`src/rtl/multicycle_control.sv`:
```
// Main control FSM of the multicycle CPU.
// Sequences Fetch/Decode/Execute/Memory/Writeback one state per clock and
// drives every datapath enable/select from registered, state-decoded values.
// Optional build macro MULTICYCLE_CTRL_MEM_WAIT_EN adds a MemReady input that
// stalls FETCH, MEMRD and MEMWR until memory responds.
module multicycle_control #(
  parameter logic [5:0] OP_RTYPE = 6'd0,
  parameter logic [5:0] OP_LW    = 6'd35,
  parameter logic [5:0] OP_SW    = 6'd43,
  parameter logic [5:0] OP_BEQ   = 6'd4,
  parameter logic [5:0] OP_BNE   = 6'd5,
  parameter logic [5:0] OP_J     = 6'd2,
  parameter logic [5:0] OP_ADDI  = 6'd8
) (
  input  logic       clk,
  input  logic       reset,
  input  logic [5:0] Opcode,
`ifdef MULTICYCLE_CTRL_MEM_WAIT_EN
  input  logic       MemReady,
`endif
  output logic       PCWrite,
  output logic       PCWriteCond,
  output logic       BranchSel,
  output logic       IorD,
  output logic       MemRead,
  output logic       MemWrite,
  output logic       MemtoReg,
  output logic       IRWrite,
  output logic [1:0] PCSource,
  output logic [1:0] ALUOp,
  output logic       ALUSrcA,
  output logic [1:0] ALUSrcB,
  output logic       RegWrite,
  output logic       RegDst,
  output logic       Illegal,
  output logic [3:0] State
);

  typedef enum logic [3:0] {
    S_INIT    = 4'd0,
    S_FETCH   = 4'd1,
    S_DECODE  = 4'd2,
    S_MEMADR  = 4'd3,
    S_MEMRD   = 4'd4,
    S_MEMWB   = 4'd5,
    S_MEMWR   = 4'd6,
    S_REXEC   = 4'd7,
    S_RWB     = 4'd8,
    S_BRANCH  = 4'd9,
    S_JUMP    = 4'd10,
    S_ADDIEX  = 4'd11,
    S_ADDIWB  = 4'd12,
    S_ILLEGAL = 4'd13
  } state_t;

  typedef struct packed {
    logic       pc_write;
    logic       pc_write_cond;
    logic       branch_sel;
    logic       i_or_d;
    logic       mem_read;
    logic       mem_write;
    logic       mem_to_reg;
    logic       ir_write;
    logic [1:0] pc_source;
    logic [1:0] alu_op;
    logic       alu_src_a;
    logic [1:0] alu_src_b;
    logic       reg_write;
    logic       reg_dst;
    logic       illegal;
  } ctrl_t;

  state_t     state, next_state;
  logic [5:0] op_q, next_op;
  ctrl_t      ctrl_q;
  logic       mem_ready;
  logic       stall_fetch;

`ifdef MULTICYCLE_CTRL_MEM_WAIT_EN
  assign mem_ready = MemReady;
`else
  assign mem_ready = 1'b1;
`endif

  // Moore output table: control word for a given state and latched opcode.
  function automatic ctrl_t decode_ctrl(input state_t s, input logic [5:0] op);
    ctrl_t c;
    c = '0;
    case (s)
      S_FETCH:   begin c.mem_read = 1'b1; c.ir_write = 1'b1;
                       c.alu_src_b = 2'b01; c.pc_write = 1'b1; end
      S_DECODE:  c.alu_src_b = 2'b11;
      S_MEMADR:  begin c.alu_src_a = 1'b1; c.alu_src_b = 2'b10; end
      S_MEMRD:   begin c.mem_read = 1'b1; c.i_or_d = 1'b1; end
      S_MEMWB:   begin c.reg_write = 1'b1; c.mem_to_reg = 1'b1; end
      S_MEMWR:   begin c.mem_write = 1'b1; c.i_or_d = 1'b1; end
      S_REXEC:   begin c.alu_src_a = 1'b1; c.alu_op = 2'b10; end
      S_RWB:     begin c.reg_write = 1'b1; c.reg_dst = 1'b1; end
      S_BRANCH:  begin c.alu_src_a = 1'b1; c.alu_op = 2'b01;
                       c.pc_write_cond = 1'b1; c.pc_source = 2'b01;
                       c.branch_sel = (op == OP_BNE); end
      S_JUMP:    begin c.pc_write = 1'b1; c.pc_source = 2'b10; end
      S_ADDIEX:  begin c.alu_src_a = 1'b1; c.alu_src_b = 2'b10; end
      S_ADDIWB:  c.reg_write = 1'b1;
      S_ILLEGAL: c.illegal = 1'b1;
      default:   c = '0;
    endcase
    return c;
  endfunction

  // Next-state and opcode-latch selection; the opcode is captured only in DECODE.
  always_comb begin
    next_state = S_FETCH;
    next_op    = op_q;
    case (state)
      S_INIT:   next_state = S_FETCH;
      S_FETCH:  next_state = mem_ready ? S_DECODE : S_FETCH;
      S_DECODE: begin
        next_op = Opcode;
        if (Opcode == OP_LW || Opcode == OP_SW)        next_state = S_MEMADR;
        else if (Opcode == OP_RTYPE)                   next_state = S_REXEC;
        else if (Opcode == OP_BEQ || Opcode == OP_BNE) next_state = S_BRANCH;
        else if (Opcode == OP_J)                       next_state = S_JUMP;
        else if (Opcode == OP_ADDI)                    next_state = S_ADDIEX;
        else                                           next_state = S_ILLEGAL;
      end
      S_MEMADR: next_state = (op_q == OP_LW) ? S_MEMRD : S_MEMWR;
      S_MEMRD:  next_state = mem_ready ? S_MEMWB : S_MEMRD;
      S_MEMWR:  next_state = mem_ready ? S_FETCH : S_MEMWR;
      S_REXEC:  next_state = S_RWB;
      S_ADDIEX: next_state = S_ADDIWB;
      default:  next_state = S_FETCH;
    endcase
  end

  // State register, opcode latch and registered control word; reset abandons any instruction.
  always_ff @(posedge clk) begin
    if (reset) begin
      state  <= S_INIT;
      op_q   <= '0;
      ctrl_q <= '0;
    end else begin
      state  <= next_state;
      op_q   <= next_op;
      ctrl_q <= decode_ctrl(next_state, next_op);
    end
  end

  // A stalled fetch must not advance the PC or reload the IR.
  assign stall_fetch = (state == S_FETCH) && !mem_ready;

  assign PCWrite     = ctrl_q.pc_write && !stall_fetch;
  assign IRWrite     = ctrl_q.ir_write && !stall_fetch;
  assign PCWriteCond = ctrl_q.pc_write_cond;
  assign BranchSel   = ctrl_q.branch_sel;
  assign IorD        = ctrl_q.i_or_d;
  assign MemRead     = ctrl_q.mem_read;
  assign MemWrite    = ctrl_q.mem_write;
  assign MemtoReg    = ctrl_q.mem_to_reg;
  assign PCSource    = ctrl_q.pc_source;
  assign ALUOp       = ctrl_q.alu_op;
  assign ALUSrcA     = ctrl_q.alu_src_a;
  assign ALUSrcB     = ctrl_q.alu_src_b;
  assign RegWrite    = ctrl_q.reg_write;
  assign RegDst      = ctrl_q.reg_dst;
  assign Illegal     = ctrl_q.illegal;
  assign State       = state;

endmodule

```
`config.mk`:
```
export PLATFORM = ihp-sg13g2
export DESIGN_NAME = multicycle_control
export DESIGN_NICKNAME = d
export VERILOG_FILES = /design/src/rtl/multicycle_control.sv
export SDC_FILE = /design/constraint.sdc
export NUM_CORES = 1
export LEC_CHECK = 0
export ABC_AREA = 1
export BUFFER_PORTS_ARGS = -buffer_cell sg13g2_buf_4
export CORE_MARGIN = 22
export CORE_UTILIZATION = 30
export CTS_BUF_LIST = sg13g2_buf_4
export DETAILED_ROUTE_END_ITERATION = 7
export REMOVE_ABC_BUFFERS = 1
export SYNTH_ARGS = -nofsm -noshare
export SYNTH_HDL_FRONTEND = slang
export SYNTH_SLANG_ARGS = --single-unit
```
`constraint.sdc`:
```
create_clock -name clk -period 1.2 [get_ports clk]
set_input_delay 0.18 -clock clk [delete_from_list [all_inputs] [get_ports clk]]
set_output_delay 0.18 -clock clk [all_outputs]
set_load 0.01 [all_outputs]
```
`ihp-sg13g2_excerpts/config.mk`:
```
# From ihp-sg13g2/config.mk (excerpt)
# A value set with ?= is a default, which the design's own settings replace.
export DONT_USE_CELLS += \
sg13g2_lgcp_1 \
sg13g2_sighold \
sg13g2_slgcp_1 \
sg13g2_dfrbp_2
export IO_PLACER_V ?= Metal2
export IO_PLACER_H ?= Metal3
export CORE_MARGIN ?= 17.5
export PLACE_DENSITY ?= 0.65
export MIN_ROUTING_LAYER    ?= Metal2
export MAX_ROUTING_LAYER    ?= Metal5
```
`ihp-sg13g2_excerpts/tech.lef`:
```
# From ihp-sg13g2/lef/sg13g2_tech.lef (excerpt)
LAYER Metal1
  TYPE ROUTING ;
  DIRECTION HORIZONTAL ;
  PITCH 0.42 ;
  WIDTH 0.16 ;
END Metal1
LAYER Metal2
  TYPE ROUTING ;
  DIRECTION VERTICAL ;
  PITCH 0.48 ;
  WIDTH 0.20 ;
END Metal2
LAYER Metal3
  TYPE ROUTING ;
  DIRECTION HORIZONTAL ;
  PITCH 0.42 ;
  WIDTH 0.20 ;
END Metal3
LAYER Metal4
  TYPE ROUTING ;
  DIRECTION VERTICAL ;
  PITCH 0.48 ;
  WIDTH 0.20 ;
END Metal4
LAYER Metal5
  TYPE ROUTING ;
  DIRECTION HORIZONTAL ;
  PITCH 0.42 ;
  WIDTH 0.20 ;
END Metal5
# From ihp-sg13g2/lef/sg13g2_stdcell.lef (excerpt)
SITE CoreSite
  CLASS CORE ;
  SIZE 0.48 BY 3.78 ;
END CoreSite
```
`ihp-sg13g2_excerpts/setRC.tcl`:
```
# From ihp-sg13g2/setRC.tcl (excerpt)
# Resistance in kohm and capacitance in pF, per um of wire. Final timing uses extracted values instead.
set_layer_rc -layer Metal2 -resistance 2.53519E-03 -capacitance 1.69121E-04
set_layer_rc -layer Metal3 -resistance 1.54329E-03 -capacitance 1.82832E-04
set_layer_rc -layer Metal4 -resistance 6.31424E-04 -capacitance 1.66454E-04
set_layer_rc -layer Metal5 -resistance 6.84051E-04 -capacitance 8.57431E-05
set_wire_rc -signal -resistance 2.07259E-03 -capacitance 1.73072E-04
set_wire_rc -clock -resistance 2.48603E-03 -capacitance 1.44812E-04
```
`ihp-sg13g2_excerpts/cells.lib`:
```
/* Parts of the Liberty data used for synthesis and timing (excerpt, values as in the source).
   Cells: for some kinds of gate, the type with the most total area after synthesis of run 1. It
   also covers part of the worst setup path after layout of run 1. Delay tables are given for some
   arcs of that path, cut to the rows and columns near its slews and loads. The other tables are
   samples, cut to their first index points. Other cells, attributes and tables are omitted. */
/* ihp-sg13g2/lib/sg13g2_stdcell_typ_1p20V_25C.lib */
library (sg13g2_stdcell_typ_1p20V_25C) {
  delay_model : table_lookup;
  capacitive_load_unit (1,pf);
  leakage_power_unit : "1pW";
  time_unit : "1ns";
  voltage_unit : "1V";
  input_threshold_pct_fall : 50;
  input_threshold_pct_rise : 50;
  nom_temperature : 25;
  nom_voltage : 1.2;
  output_threshold_pct_fall : 50;
  output_threshold_pct_rise : 50;
  slew_lower_threshold_pct_fall : 20;
  slew_lower_threshold_pct_rise : 20;
  slew_upper_threshold_pct_fall : 80;
  slew_upper_threshold_pct_rise : 80;
  operating_conditions (sg13g2_stdcell_typ_1p20V_25C) {
    process : 1;
    temperature : 25;
    voltage : 1.2;
  }
  power_lut_template (POWER_7x7ds1) {
    variable_1 : input_transition_time;
    variable_2 : total_output_net_capacitance;
  }
  lu_table_template (TIMING_DELAY_7x7ds1) {
    variable_1 : input_net_transition;
    variable_2 : total_output_net_capacitance;
  }
  power_lut_template (passive_POWER_7x1ds1) {
    variable_1 : input_transition_time;
  }
  cell (sg13g2_a21oi_1) {
    area : 9.072;
    pin (Y) {
      direction : "output";
      function : "!((A1*A2)+B1)";
      timing () {
        related_pin : "A2";
        timing_sense : negative_unate;
        timing_type : combinational;
        cell_fall (TIMING_DELAY_7x7ds1) {
          index_1 ("0.0186, 0.0966");
          index_2 ("0.001, 0.0234");
          values ( \
            "0.0437264, 0.138243", \
            "0.0725252, 0.175583" \
          );
        }
      }
    }
    pin (A1) {
      direction : "input";
      capacitance : 0.00301392;
    }
    pin (A2) {
      direction : "input";
      capacitance : 0.00304949;
    }
    pin (B1) {
      direction : "input";
      capacitance : 0.00287829;
    }
  }
  cell (sg13g2_a21oi_2) {
    area : 14.5152;
    pin (Y) {
      direction : "output";
      function : "!((A1*A2)+B1)";
      timing () {
        related_pin : "A1";
        timing_sense : negative_unate;
        timing_type : combinational;
        cell_rise (TIMING_DELAY_7x7ds1) {
          index_1 ("0.0186, 0.0966, 0.174");
          index_2 ("0.001, 0.0468");
          values ( \
            "0.0426892, 0.17852", \
            "0.0672979, 0.210893", \
            "0.0802396, 0.238021" \
          );
        }
      }
    }
    pin (A1) {
      direction : "input";
      capacitance : 0.00581304;
    }
    pin (A2) {
      direction : "input";
      capacitance : 0.00608028;
    }
    pin (B1) {
      direction : "input";
      capacitance : 0.00564011;
    }
  }
  cell (sg13g2_buf_8) {
    area : 23.5872;
    pin (X) {
      direction : "output";
      function : "A";
      timing () {
        related_pin : "A";
        timing_sense : positive_unate;
        timing_type : combinational;
        cell_rise (TIMING_DELAY_7x7ds1) {
          index_1 ("0.0186, 0.0966");
          index_2 ("0.001, 0.1872");
          values ( \
            "0.0558704, 0.128711", \
            "0.0936785, 0.167695" \
          );
        }
      }
    }
    pin (A) {
      direction : "input";
      capacitance : 0.00856578;
    }
  }
  cell (sg13g2_dfrbpq_1) {
    area : 48.9888;
    cell_leakage_power : 510.516;
    pin (Q) {
      direction : "output";
      function : "IQ";
    }
    pin (CLK) {
      direction : "input";
      capacitance : 0.00276968;
      internal_power () {
        rise_power (passive_POWER_7x1ds1) {
          index_1 ("0.0186, 0.0966");
          values ( \
            "0.0110468, 0.0106605" \
          );
        }
      }
    }
    pin (D) {
      direction : "input";
      capacitance : 0.00141962;
    }
    pin (RESET_B) {
      direction : "input";
      capacitance : 0.00508666;
    }
    ff (IQ,IQN) {
      clear : "RESET_B'";
      clocked_on : "CLK";
      next_state : "D";
    }
  }
  cell (sg13g2_dfrbpq_2) {
    area : 50.8032;
    pin (Q) {
      direction : "output";
      function : "IQ";
      timing () {
        related_pin : "CLK";
        timing_sense : non_unate;
        timing_type : rising_edge;
        cell_fall (TIMING_DELAY_7x7ds1) {
          index_1 ("0.0186, 0.0966");
          index_2 ("0.001, 0.0468");
          values ( \
            "0.166796, 0.229169", \
            "0.204373, 0.266674" \
          );
        }
      }
    }
    pin (CLK) {
      direction : "input";
      capacitance : 0.00277906;
    }
    pin (D) {
      direction : "input";
      capacitance : 0.00142328;
    }
    pin (RESET_B) {
      direction : "input";
      capacitance : 0.00513072;
    }
    ff (IQ,IQN) {
      clear : "RESET_B'";
      clocked_on : "CLK";
      next_state : "D";
    }
  }
  cell (sg13g2_nand2_1) {
    area : 7.2576;
    cell_leakage_power : 81.2456;
    pin (Y) {
      direction : "output";
      function : "!(A*B)";
    }
    pin (A) {
      direction : "input";
      capacitance : 0.00288593;
    }
    pin (B) {
      direction : "input";
      capacitance : 0.00297812;
    }
  }
  cell (sg13g2_nand2_2) {
    area : 10.8864;
    pin (Y) {
      direction : "output";
      function : "!(A*B)";
      timing () {
        related_pin : "A";
        timing_sense : negative_unate;
        timing_type : combinational;
        cell_fall (TIMING_DELAY_7x7ds1) {
          index_1 ("0.0186, 0.0966, 0.174, 0.3294");
          index_2 ("0.001, 0.0468");
          values ( \
            "0.027759, 0.128487", \
            "0.0486642, 0.169885", \
            "0.0604594, 0.205843", \
            "0.0763355, 0.262417" \
          );
        }
      }
    }
    pin (A) {
      direction : "input";
      capacitance : 0.00559162;
    }
    pin (B) {
      direction : "input";
      capacitance : 0.00571313;
    }
  }
  cell (sg13g2_nor2_1) {
    area : 7.2576;
    cell_leakage_power : 82.9235;
    pin (Y) {
      direction : "output";
      function : "!(A+B)";
      timing () {
        related_pin : "B";
        timing_sense : negative_unate;
        timing_type : combinational;
        cell_rise (TIMING_DELAY_7x7ds1) {
          index_1 ("0.0186, 0.0966");
          index_2 ("0.001, 0.0234, 0.039");
          values ( \
            "0.0354437, 0.167884, 0.257977", \
            "0.0583183, 0.203188, 0.293381" \
          );
        }
      }
      internal_power () {
        related_pin : "B";
        rise_power (POWER_7x7ds1) {
          index_1 ("0.0186, 0.0966");
          index_2 ("0.001, 0.0234");
          values ( \
            "0.00214703, 0.00254861", \
            "0.00206685, 0.00230515" \
          );
        }
      }
    }
    pin (A) {
      direction : "input";
      capacitance : 0.00304068;
    }
    pin (B) {
      direction : "input";
      capacitance : 0.00291906;
    }
  }
  cell (sg13g2_nor2_2) {
    area : 10.8864;
    pin (Y) {
      direction : "output";
      function : "!(A+B)";
      timing () {
        related_pin : "A";
        timing_sense : negative_unate;
        timing_type : combinational;
        cell_rise (TIMING_DELAY_7x7ds1) {
          index_1 ("0.0186, 0.0966");
          index_2 ("0.001, 0.0234");
          values ( \
            "0.0393946, 0.106203", \
            "0.0627281, 0.136898" \
          );
        }
      }
    }
    pin (A) {
      direction : "input";
      capacitance : 0.00580332;
    }
    pin (B) {
      direction : "input";
      capacitance : 0.00560432;
    }
  }
}
```
The excerpt's cells in the synthesized netlist of run 1
{"cell": "dfrbpq_1", "count": 28, "total_area_um2": 1371.7}
{"cell": "nor2_1", "count": 31, "total_area_um2": 225.0}
{"cell": "nand2_1", "count": 27, "total_area_um2": 196.0}
{"cell": "nand2_2", "count": 4, "total_area_um2": 43.5}
{"cell": "nor2_2", "count": 4, "total_area_um2": 43.5}
{"cell": "a21oi_1", "count": 4, "total_area_um2": 36.3}
{"cell": "buf_8", "count": 1, "total_area_um2": 23.6}
{"cell": "a21oi_2", "count": 1, "total_area_um2": 14.5}
{"cell": "other types (12)", "count": 56, "total_area_um2": 450.0}
{"cell": "all cells", "count": 156, "total_area_um2": 2404.1}

Slew, load and delay along the final worst setup path of run 1
Extracted parasitics: loads include the wires, and delays are computed at the effective capacitance, not at the whole load.
{"block": "layout_path_start", "path_kind": "register to register", "launch_clk_at_ns": 0.1934}
{"cell": "dfrbpq_2", "arc": "CLK -> Q", "edges": "rise -> fall", "input_wire_delay_ns": 0.0000, "input_slew_ns": 0.0474, "fanout": 5, "load_pF": 0.0240, "arc_delay_ns": 0.2118}
{"cell": "nor2_2", "arc": "A -> Y", "edges": "fall -> rise", "input_wire_delay_ns": 0.0002, "input_slew_ns": 0.0493, "fanout": 2, "load_pF": 0.0128, "arc_delay_ns": 0.0852}
{"cell": "nand2_2", "arc": "A -> Y", "edges": "rise -> fall", "input_wire_delay_ns": 0.0002, "input_slew_ns": 0.0705, "fanout": 3, "load_pF": 0.0156, "arc_delay_ns": 0.0782}
{"cell": "nor2_2", "arc": "A -> Y", "edges": "fall -> rise", "input_wire_delay_ns": 0.0002, "input_slew_ns": 0.0640, "fanout": 1, "load_pF": 0.0126, "arc_delay_ns": 0.0898}
{"cell": "buf_8", "arc": "A -> X", "edges": "rise -> rise", "input_wire_delay_ns": 0.0002, "input_slew_ns": 0.0704, "fanout": 8, "load_pF": 0.0442, "arc_delay_ns": 0.0975}
{"cell": "buf_1", "arc": "A -> X", "edges": "rise -> rise", "input_wire_delay_ns": 0.0007, "input_slew_ns": 0.0361, "fanout": 1, "load_pF": 0.0075, "arc_delay_ns": 0.0761}
{"cell": "a21oi_1", "arc": "A2 -> Y", "edges": "rise -> fall", "input_wire_delay_ns": 0.0001, "input_slew_ns": 0.0397, "fanout": 2, "load_pF": 0.0119, "arc_delay_ns": 0.0985}
{"cell": "a21oi_2", "arc": "A1 -> Y", "edges": "fall -> rise", "input_wire_delay_ns": 0.0001, "input_slew_ns": 0.0888, "fanout": 3, "load_pF": 0.0144, "arc_delay_ns": 0.1065}
{"cell": "nand2_2", "arc": "A -> Y", "edges": "rise -> fall", "input_wire_delay_ns": 0.0002, "input_slew_ns": 0.0972, "fanout": 5, "load_pF": 0.0214, "arc_delay_ns": 0.1026}
{"cell": "nor2_1", "arc": "B -> Y", "edges": "fall -> rise", "input_wire_delay_ns": 0.0005, "input_slew_ns": 0.0842, "fanout": 1, "load_pF": 0.0016, "arc_delay_ns": 0.0589}
{"block": "layout_capture", "arrival_ns": 1.2008, "required_ns": 1.2796, "setup_slack_ns": 0.0788}

==> results of run 1 <==
## stage by stage
step                      setup TNS [ns]  area, um2   util
after floorplan                        0       2570      -
after global placement                 0       3040  0.391
after detailed placement               0       3040  0.391
after CTS                              0       3110  0.400
after global routing             -0.0228       3220  0.414
final                                  0       3220  0.414
## final timing paths
check / slack (ns) / endpoint / startpoint
worst max-delay path: 0.08 / BranchSel$_SDFF_PP0_ / State[2]$_SDFF_PP0_
worst min-delay path: 0.14 / State[0]$_SDFF_PP0_ / reset
worst max register to register: 0.08 / BranchSel$_SDFF_PP0_ / State[2]$_SDFF_PP0_
worst min register to register: 0.33 / RegDst$_SDFF_PP0_ / State[2]$_SDFF_PP0_
## final cells by class
type | instances | area share
repair buffers | 42 | 0.171
inverters | 22 | 0.0372
multi-input cells | 103 | 0.277
tie cells | 28 | 0.0632
clock buffers | 5 | 0.0226
flip-flops and latches | 28 | 0.429
## what timing repair did
item / CTS / global route
setup buffers: 0 / 8
gates resized for setup: 0 / 11
setup endpoints to repair: 0 / 9
## layout by cell type (no fill, tap or decap)
cell,netlist,layout
a21oi_1,4,4
a21oi_2,1,1
and2_1,1,1
and3_1,2,2
buf_1,1,10
buf_2,0,1
buf_4,0,34
buf_8,1,2
dfrbpq_1,28,24
dfrbpq_2,0,4
inv_1,22,22
nand2_1,27,23
nand2_2,4,8
nand2b_1,3,3
nand3_1,7,7
nand4_1,2,2
nor2_1,31,31
nor2_2,4,4
nor2b_1,6,5
nor2b_2,0,1
nor3_1,3,3
nor3_2,2,2
o21ai_1,6,6
tiehi,1,28
## cell families (layout without fill, tap and decap cells)
| logic type | Yosys count | count (layout) |
|---|---|---|
| DFF | 28 | 28 |
| other | 1 | 28 |
| buffers and inverters | 24 | 69 |
| and+or+nand+nor | 92 | 92 |
| AOI/OAI and AO/OA | 11 | 11 |
## worst reg2reg max path: stages, from the launching register on
cell	delay, ns
dfrbpq_2	0.21
nor2_2	0.09
nand2_2	0.08
nor2_2	0.09
buf_8	0.10
buf_1	0.08
a21oi_1	0.10
a21oi_2	0.11
nand2_2	0.10
nor2_1	0.06
## state kept, by name (all words and copies together), names as in the netlist
| signal | cells |
|---|---|
| ALUOp | 2 |
| ALUSrcA | 1 |
| ALUSrcB | 2 |
| BranchSel | 1 |
| Illegal | 1 |
| IorD | 1 |
| MemRead | 1 |
| MemWrite | 1 |
| MemtoReg | 1 |
| PCSource | 2 |
| PCWriteCond | 1 |
| RegDst | 1 |
| RegWrite | 1 |
| State | 4 |
| ctrl_q | 2 |
| op_q | 6 |
## where the power goes
part / total [mW] / internal [mW] / switching, mW
clock: 0.339 / 0.154 / 0.184
combinational: 0.863 / 0.405 / 0.458
sequential: 1.64 / 1.56 / 0.0708
## per-layer routing
layer / global-route usage / up-vias
Metal5: 0 / -
Metal4: 0 / 0
Metal3: 0.0603 / 6
Metal2: 0.0787 / 435
Metal1: - / 621
==> summary.md, run 1 <==
| Metric | Value |
|---|---|
| Post-synth cell types | 20 |
| Hold depth | 2 |
| Crit. path cell count | 9 |
| Worst reg2reg path depth | 9 |
| Final period util | 0.934 |
| Final setup vio count | 0 |
| Largest net degree at the start of global routing | 9 |
| Final Total Pwr | about 2.8 mW |
| Most common cell in the netlist | nor2_1 |
| Worst Path Arrival | ~1.2 ns |
| Hold WC Path Type | in2reg |
| Cts hold-fix bufs | 0 |
| Cell Count, Final, Fillers Out | around 230 |
| Leakage | between 200 and 300 nW |
| Max-Cap Viols | 0 |
| Io pins | 30 |
| Core Area | 7760 um2 |
| Combinational family with the most area after synthesis | simple AND/OR/NAND/NOR gates |
| Post-synthesis mux area share | 0 |
| Clk slew on worst S/H paths | approximately 0.050 ns |
| Wire length per cell | 18.5 um |
| DRC | 0 |
| Final Worst Setup Slack | between 0.07 and 0.08 ns |
| Worst setup EP type | flop |
| Crit-path leading delay family | simple AND/OR/NAND/NOR gates |
| Gpl congestion | around 0.51 |
| Vias in the first global route | around 1100 |
| Wire length on Metal2 | between 2 and 2.5 mm |
| Top Layer Used | Metal4 |
| Root buffer cell | buf_4 |
| Initial antenna violation count | 0 |
| Die area | approximately 18000 um2 |
| VDD IR-drop max | between 9000 and 10000 uV |
| Vias | 1062 |
| Area Growth Syn to Fin | 33.8% |
| Htree depth | 2 |
| Overall Global Routing Usage | 0.0342 |
| Simple logic cell fraction of the synthesized area | 0.320 |
| Pwr dens | just under 900 nW/um2 |
| Worst setup SP type | flop |
| Compound-Gate Fraction of Synth Area | 0.0438 |
| Max-fanout violation count | 0 |
| Worst EP required | between 1 and 1.5 ns |
| Clock Skews | ~0.0063 ns |
| Status | finished, final reports clean |
| Final #Nets | between 200 and 250 |
| TritonCTS clock tree | built |
| Xor/xnor share of the synthesized area | 0 |
| Main area contributors after synthesis | dfrbpq_1, nor2_1, nand2_1, inv_1, nand3_1 |
| Share of cells above drive strength 1 | 0.250 |
| Port bufs | 29 |
| Count of state elements after synthesis | 28 |
| Fill cells | 501 |
| Post-DRT Antenna Nets | 0 |
| Sequential area share after synthesis | 0.571 |
| Slew of the pin with the lowest slew margin | between 0.15 and 0.2 ns |
| Post-synthesis cell count | roughly 160 |
| Iter 0 DRT Violations | 38 |
| Delay of the slowest cell on the worst path | roughly 0.21 ns |
| Number of clock sinks | 28 |
| Die W | between 100 and 150 um |
| DRT Pass-1 Iters | 4 |
| Multi-input logic area | 893 um2 |
| Max Freq | 0.892 GHz |
| Dpl cells | ~220 |
| Critical Path, Cell by Cell | nor2_2 -> nand2_2 -> nor2_2 -> buf_8 -> buf_1 -> a21oi_1 -> a21oi_2 -> nand2_2 -> nor2_1 |
| Hold Violations, Final | 0 |
| Metal3 wire length | between 1.5 and 2 mm |
| WS Path Type | reg2reg |
| Grt ovf | 0 |
| Final Max Slew Viols | 0 |
| Area leader, netlist | dfrbpq_1 |
| Synth top cells by count | nor2_1, dfrbpq_1, nand2_1 |
| Yosys warnings | 1 |
| Well Taps | 0 |
| Number of diodes | 0 |
| Critical Path Fanout Max | 8 |
| DIE HEIGHT | about 130 um |
| Primary FF master, synth | dfrbpq_1 |
| Sum of buffers and inverters on the critical path | 2 |
| Dpl ws | 0.0473 ns |
| Cts bufs inserted | 5 |
| Max stage delay cell, worst path | dfrbpq_2 |
| Worst-Skew Late Latency | around 0.2 ns |
| Max-slew headroom | 0.923 |
| Register area | 1380 um2 |
| Post-Syn Area | ~2400 um2 |
| Initial Util | 0.310 |
| Synth top area share | 0.571 |
| Syn_area_per_cell | around 15 um2 |
| Post-Route WL | 4.23 mm |
| Vias per cell | between 4 and 5 |
| # rows | 23 |
| Final HPWL DP | roughly 3.5 mm |
| Final min period | 1.12 ns |
| Global-route wire length before repair | between 6 and 7 mm |
| CTS Buffer Depth | 2 |
| Metal4 wire len | ~34 um |
| WHS | approximately 0.14 ns |
(Power assumes the default switching activity.)
==> run 2: changes to the inputs <==
--- a/config.mk
+++ b/config.mk
@@ -11,7 +11,9 @@
 export CORE_UTILIZATION = 30
 export CTS_BUF_LIST = sg13g2_buf_4
 export DETAILED_ROUTE_END_ITERATION = 7
+export PLACE_DENSITY = 0.54
 export REMOVE_ABC_BUFFERS = 1
 export SYNTH_ARGS = -nofsm -noshare
 export SYNTH_HDL_FRONTEND = slang
 export SYNTH_SLANG_ARGS = --single-unit
+export TNS_END_PERCENT = 100
==> run 2 against run 1 <==
Against the previous run: combinational power grew 1%; largest power group unchanged; utilization grew 0.63 points; flip-flop and latch count is the same; critical path type unchanged; final cell count grew 1.8%.
==> summary.md, run 2 (synthesized netlist as in run 1, its figures left out) <==
| Metric | Value |
|---|---|
| Status | finished, final reports clean |
| Number of clock sinks | 28 |
| Overall Global Routing Usage | 0.0344 |
| Clock Skews | 0.00646 ns |
| Min-Delay Startpoint | reset |
| Switching share of total power | 0.251 |
| Setup_tns | 0 ns |
| Port bufs | 29 |
| Root buffer cell | buf_4 |
| Final #Nets | between 200 and 250 |
| Worst setup EP type | flop |
| Global-route wire length before repair | between 6 and 7 mm |
| Worst EP required | 1.28 ns |
| DRC | 0 |
| DRT Pass-1 Iters | 4 |
| Iter 0 DRT Violations | 22 |
| Initial Util | 0.310 |
| Max-slew headroom | 0.924 |
| CTS Buffer Depth | 2 |
| Share of cells above drive strength 1 | 0.276 |
| Max-fanout violation count | 0 |
| Final Max Slew Viols | 0 |
| Largest reg by FF count | op_q |
| Final Worst Setup Slack | 0.0472 ns |
| Largest net degree at the start of global routing | 9 |
| Final setup vio count | 0 |
| Worst setup SP type | flop |
| Core Area | just under 8000 um2 |
| Grt ovf | 0 |
| Worst Path Arrival | approximately 1.2 ns |
| Hold Violations, Final | 0 |
| Final min period | 1.15 ns |
| WS Path Type | reg2reg |
| Vias per cell | approximately 4.7 |
| Worst reg2reg path depth | 10 |
| Initial antenna violation count | 0 |
| Max stage delay cell, worst path | dfrbpq_2 |
| Post-Route WL | about 4.2 mm |
| Slew of the pin with the lowest slew margin | between 0.15 and 0.2 ns |
| Area Growth Syn to Fin | 35.8% |
| WHS | about 0.14 ns |
| Max Freq | around 0.87 GHz |
| Dpl ws | between 0.015 and 0.02 ns |
| Wire length per cell | about 18 um |
| Reg2reg end | Illegal$_SDFF_PP0_ |
| Critical Path Fanout Max | 8 |
| Final period util | 0.961 |
| Clock Power Share | 0.118 |
| Post-DRT Antenna Nets | 0 |
| Reg2reg start | State[3]$_SDFF_PP0_ |
| Sequential share of power | 0.576 |
| GRT Max-Usage Layer | Metal2 |
| # rows | 23 |
| Well Taps | 0 |
| Die area | 17800 um2 |
| Htree depth | 2 |
| Largest register FFs | 6 |
| Commonest cells after routing, fill and taps aside | buf_4, nor2_1, tiehi |
| Number of diodes | 0 |
| Combinational power share | 0.306 |
| VDD IR-drop max | 3220 uV |
| Leakage | around 290 nW |
| Critical Path, Cell by Cell | nor2_2 -> nand2_2 -> nor2_2 -> buf_1 -> inv_1 -> nor2_1 -> nand2_2 -> nand2_2 -> buf_1 -> and3_1 |
| Die W | ~130 um |
| GR Util Metal2 | 0.0827 |
| Most frequent CP cell | nand2_2 |
| Pint | between 2 and 2.5 mW |
| TritonCTS clock tree | built |
| Max-Cap Viols | 0 |
| Commonest non-fill, non-tap cell in the layout | buf_4 |
| Gpl congestion | a little over 0.5 |
| Worst-Skew Late Latency | approximately 0.19 ns |
| Final HPWL DP | 3.49 mm |
| Vias | around 1100 |
| Metal4 Use GR | 0 |
| Hold depth | 2 |
| Hold EP | State[2]$_SDFF_PP0_ |
| Delay of the slowest cell on the worst path | roughly 0.2 ns |
| Io pins | 30 |
| Cts bufs inserted | 5 |
| P_sw | ~0.71 mW |
| Vias in the first global route | approximately 1100 |
| Clk slew on worst S/H paths | 0.05 ns |
| DIE HEIGHT | ~130 um |
| Pwr dens | roughly 870 nW/um2 |
| Hold WC Path Type | in2reg |
| GR Metal3 Demand/Resource | 0.0579 |
| FF-to-FF setup slack | about 0.047 ns |
==> run 2: metal layers <==
metal | wire length, um | vias up
Metal1 | - | 633
Metal2 | 2220 | 445
Metal3 | 1900 | 17
Metal4 | 97 | 0
Metal5 | 0 | -
==> run 2: layout make-up <==
cell class | instances | area [um2]
flip-flops and latches | 28 | 1380
repair buffers | 46 | 562
fillers | 513 | 4500
tie cells | 28 | 203
inverters | 22 | 120
multi-input cells | 103 | 929
clock buffers | 5 | 72.6
==> run 2: worst max-delay path by stage <==
stage,to,start
2_1_floorplan,BranchSel$_SDFF_PP0_,State[2]$_SDFF_PP0_
3_3_place_gp,BranchSel$_SDFF_PP0_,State[0]$_SDFF_PP0_
3_5_place_dp,BranchSel$_SDFF_PP0_,Opcode[2]
4_1_cts,BranchSel$_SDFF_PP0_,State[0]$_SDFF_PP0_
5_1_grt,Illegal$_SDFF_PP0_,State[3]$_SDFF_PP0_
6_report,Illegal$_SDFF_PP0_,State[3]$_SDFF_PP0_
==> run 2: worst max-delay path, delay by kind of cell (launching register included) <==
kind,cells,cell delay [ns]
and+or+nand+nor,7,0.61
DFF,1,0.20
buffers and inverters,3,0.22
==> run 2: power by group through the flow <==
stage | sequential [mW] | combinational [mW] | clock [mW]
after global routing | 1.66 | 0.981 | 0.386
after global placement | 1.65 | 0.783 | 0
after floorplan | 1.66 | 0.410 | 0
after detailed placement | 1.65 | 0.778 | 0
final | 1.64 | 0.872 | 0.336
after CTS | 1.63 | 0.782 | 0.355
==> run 2: stage by stage <==
stage               instance area, um2   util  std cells  total power, mW
finish                            3270  0.421        232             2.85
floorplan                         2570      -        181             2.07
detailed placement                3050  0.393        218             2.43
global route                      3270  0.421        232             3.02
global placement                  3050  0.393        218             2.43
CTS                               3120  0.402        223             2.77
==> run 2: what timing repair did <==
action                     in CTS  in global routing
hold buffers                    0                  0
gates resized for setup         0                 19
setup buffers                   0                  9
setup endpoints to repair       0                  7
==> run 3: changes to the inputs <==
--- a/config.mk
+++ b/config.mk
@@ -7,6 +7,7 @@
 export LEC_CHECK = 0
 export ABC_AREA = 1
 export BUFFER_PORTS_ARGS = -buffer_cell sg13g2_buf_4
+export CORE_ASPECT_RATIO = 1.5
 export CORE_MARGIN = 22
 export CORE_UTILIZATION = 30
 export CTS_BUF_LIST = sg13g2_buf_4
==> run 3 against run 2 <==
Against the previous run: design area down 1.8%; clock skew up 0.00070 ns; worst setup slack better by 0.053 ns; via count down 4.2%; power down 1.1%; critical path depth up 1; largest power group unchanged; routed wire length up 5.3%; sequential power about the same; maximum frequency up 4.8%; utilization down 0.53 points; critical path type unchanged; first-iteration DRC count rose to 3.2 times the previous value.
==> summary.md, run 3 (synthesized netlist as in run 1, its figures left out) <==
| Metric | Value |
|---|---|
| Final #Nets | 239 |
| VDD IR-drop max | between 10000 and 15000 uV |
| # rows | 28 |
| Number of diodes | 0 |
| Vias | approximately 1000 |
| Final setup vio count | 0 |
| Largest net degree at the start of global routing | 9 |
| Hold WC Path Type | in2reg |
| Cts bufs inserted | 5 |
| Number of clock sinks | 28 |
| Final min period | around 1.1 ns |
| Most frequent CP cell | nand2_1 |
| TritonCTS clock tree | built |
| Final HPWL DP | 3.70 mm |
| Htree depth | 2 |
| Critical Path Fanout Max | 7 |
| Sum of buffers and inverters on the critical path | 2 |
| DRT Pass-1 Iters | 4 |
| Clock Power Share | 0.120 |
| DIE HEIGHT | about 150 um |
| Iter 0 DRT Violations | 71 |
| Final Worst Setup Slack | 0.0997 ns |
| Area Growth Syn to Fin | 33.4% |
| Commonest non-fill, non-tap cell in the layout | buf_4 |
| DRC | 0 |
| Wire length per cell | around 19 um |
| Final Max Slew Viols | 0 |
| Post-DRT Antenna Nets | 0 |
| Well Taps | 0 |
| Cts hold-fix bufs | 0 |
| P_sw | 0.721 mW |
| Core Area | 7720 um2 |
| Overall Global Routing Usage | 0.0367 |
| Die area | between 15000 and 20000 um2 |
| Final period util | 0.917 |
| Max-fanout violation count | 0 |
| Worst Path Arrival | about 1.2 ns |
| Worst setup EP type | flop |
| Clk slew on worst S/H paths | approximately 0.050 ns |
| Switching share of total power | 0.256 |
| Largest register FFs | 6 |
| Commonest cells after routing, fill and taps aside | buf_4, tiehi, nor2_1 |
| Slew of the pin with the lowest slew margin | ~0.15 ns |
| Dpl cell area | 3080 um2 |
| CTS Buffer Depth | 2 |
| Hold Violations, Final | 0 |
| Vias in the first global route | between 1000 and 1500 |
| Vias per cell | ~4.6 |
| Post-Route WL | roughly 4.4 mm |
| Status | finished, final reports clean |
| WS Path Type | reg2reg |
| Clock Skews | about 0.007 ns |
| Dpl ws | -0.00475 ns |
| Final Util | 0.415 |
| Combinational power share | 0.300 |
| Worst setup SP type | flop |
| Port bufs | 29 |
| Io pins | 30 |
| Global-route wire length before repair | 7.03 mm |
| Critical Path, Cell by Cell | nor2_2 -> nand2_2 -> nor2_2 -> buf_1 -> inv_1 -> nor2_1 -> nand2_1 -> nand2_1 -> a21oi_1 -> nand2_1 -> nand3_1 |
| Pint | around 2.1 mW |
| Largest reg by FF count | op_q |
| Root buffer cell | buf_4 |
| Initial antenna violation count | 0 |
| Initial Util | 0.311 |
| Grt ovf | 0 |
| Final Total Pwr | about 2.8 mW |
| Max-slew headroom | 0.940 |
| Share of cells above drive strength 1 | 0.258 |
| WHS | approximately 0.14 ns |
| Max stage delay cell, worst path | dfrbpq_2 |
| Max Freq | approximately 0.91 GHz |
| Max-Cap Viols | 0 |
| Fin area | ~3200 um2 |
| Pwr dens | about 900 nW/um2 |
| Delay of the slowest cell on the worst path | roughly 0.2 ns |
| Worst EP required | ~1.3 ns |
| Crit-path leading delay family | simple AND/OR/NAND/NOR gates |
| Gpl congestion | slightly above 0.5 |
| Leakage | approximately 290 nW |
| Sequential share of power | 0.581 |
| Worst-Skew Late Latency | approximately 0.2 ns |
| RSZ-0062 raised after global routing | true |
| Die W | between 100 and 150 um |
[run 3: final cells by class]
| class | count | area, um2 |
|---|---|---|
| timing repair buffer | 43 | 526 |
| tie | 28 | 203 |
| inverter | 22 | 120 |
| fill | 530 | 4510 |
| clock buffer | 5 | 72.6 |
| sequential | 28 | 1380 |
| multi-input combinational | 103 | 907 |
[run 3: power by group through the flow]
stage	combinational [mW]	sequential (mW)	clock, mW
after detailed placement	0.812	1.65	0
after floorplan	0.410	1.66	0
after global routing	0.943	1.65	0.387
after CTS	0.825	1.63	0.357
final	0.845	1.64	0.337
after global placement	0.813	1.64	0
[run 3: final timing paths]
kind / startpoint / end / slack, ns / cells past startpoint
setup / recovery: State[3]$_SDFF_PP0_ / ALUSrcA$_SDFF_PP0_ / 0.1 / 11
hold / removal: reset / State[0]$_SDFF_PP0_ / 0.14 / 2
setup reg to reg: State[3]$_SDFF_PP0_ / ALUSrcA$_SDFF_PP0_ / 0.1 / 11
hold reg to reg: State[1]$_SDFF_PP0_ / RegDst$_SDFF_PP0_ / 0.36 / 2
[run 3: repair_timing]
action / in CTS / in global routing
pin swaps: 0 / 2
cloned: 0 / 0
endpoints found under the hold margin: 0 / 0
gates resized for setup: 2 / 12
setup buffers: 0 / 2
setup endpoints to repair: 2 / 9
[run 3: through the flow]
stage / std cells / setup TNS [ns]
final: 229 / 0
after global routing: 229 / -0.00777
after CTS: 227 / 0
after detailed placement: 222 / -0.00475
after global placement: 222 / -0.00241
after floorplan: 181 / 0
[run 3: layer usage]
layer	vias to the layer above	wire, um	global-route usage
Metal5	-	0	0
Metal4	0	114	0
Metal3	19	1510	0.0455
Metal2	403	2820	0.110
Metal1	627	-	-
[run 3: worst reg2reg max path, delay by kind of cell, from the launching register on]
family                 cells  stage delay (ns)
AO/OA/AOI/OAI              1             0.05
buffers and inverters      2             0.14
flip-flops                 1             0.20
AND/OR/NAND/NOR            8             0.59
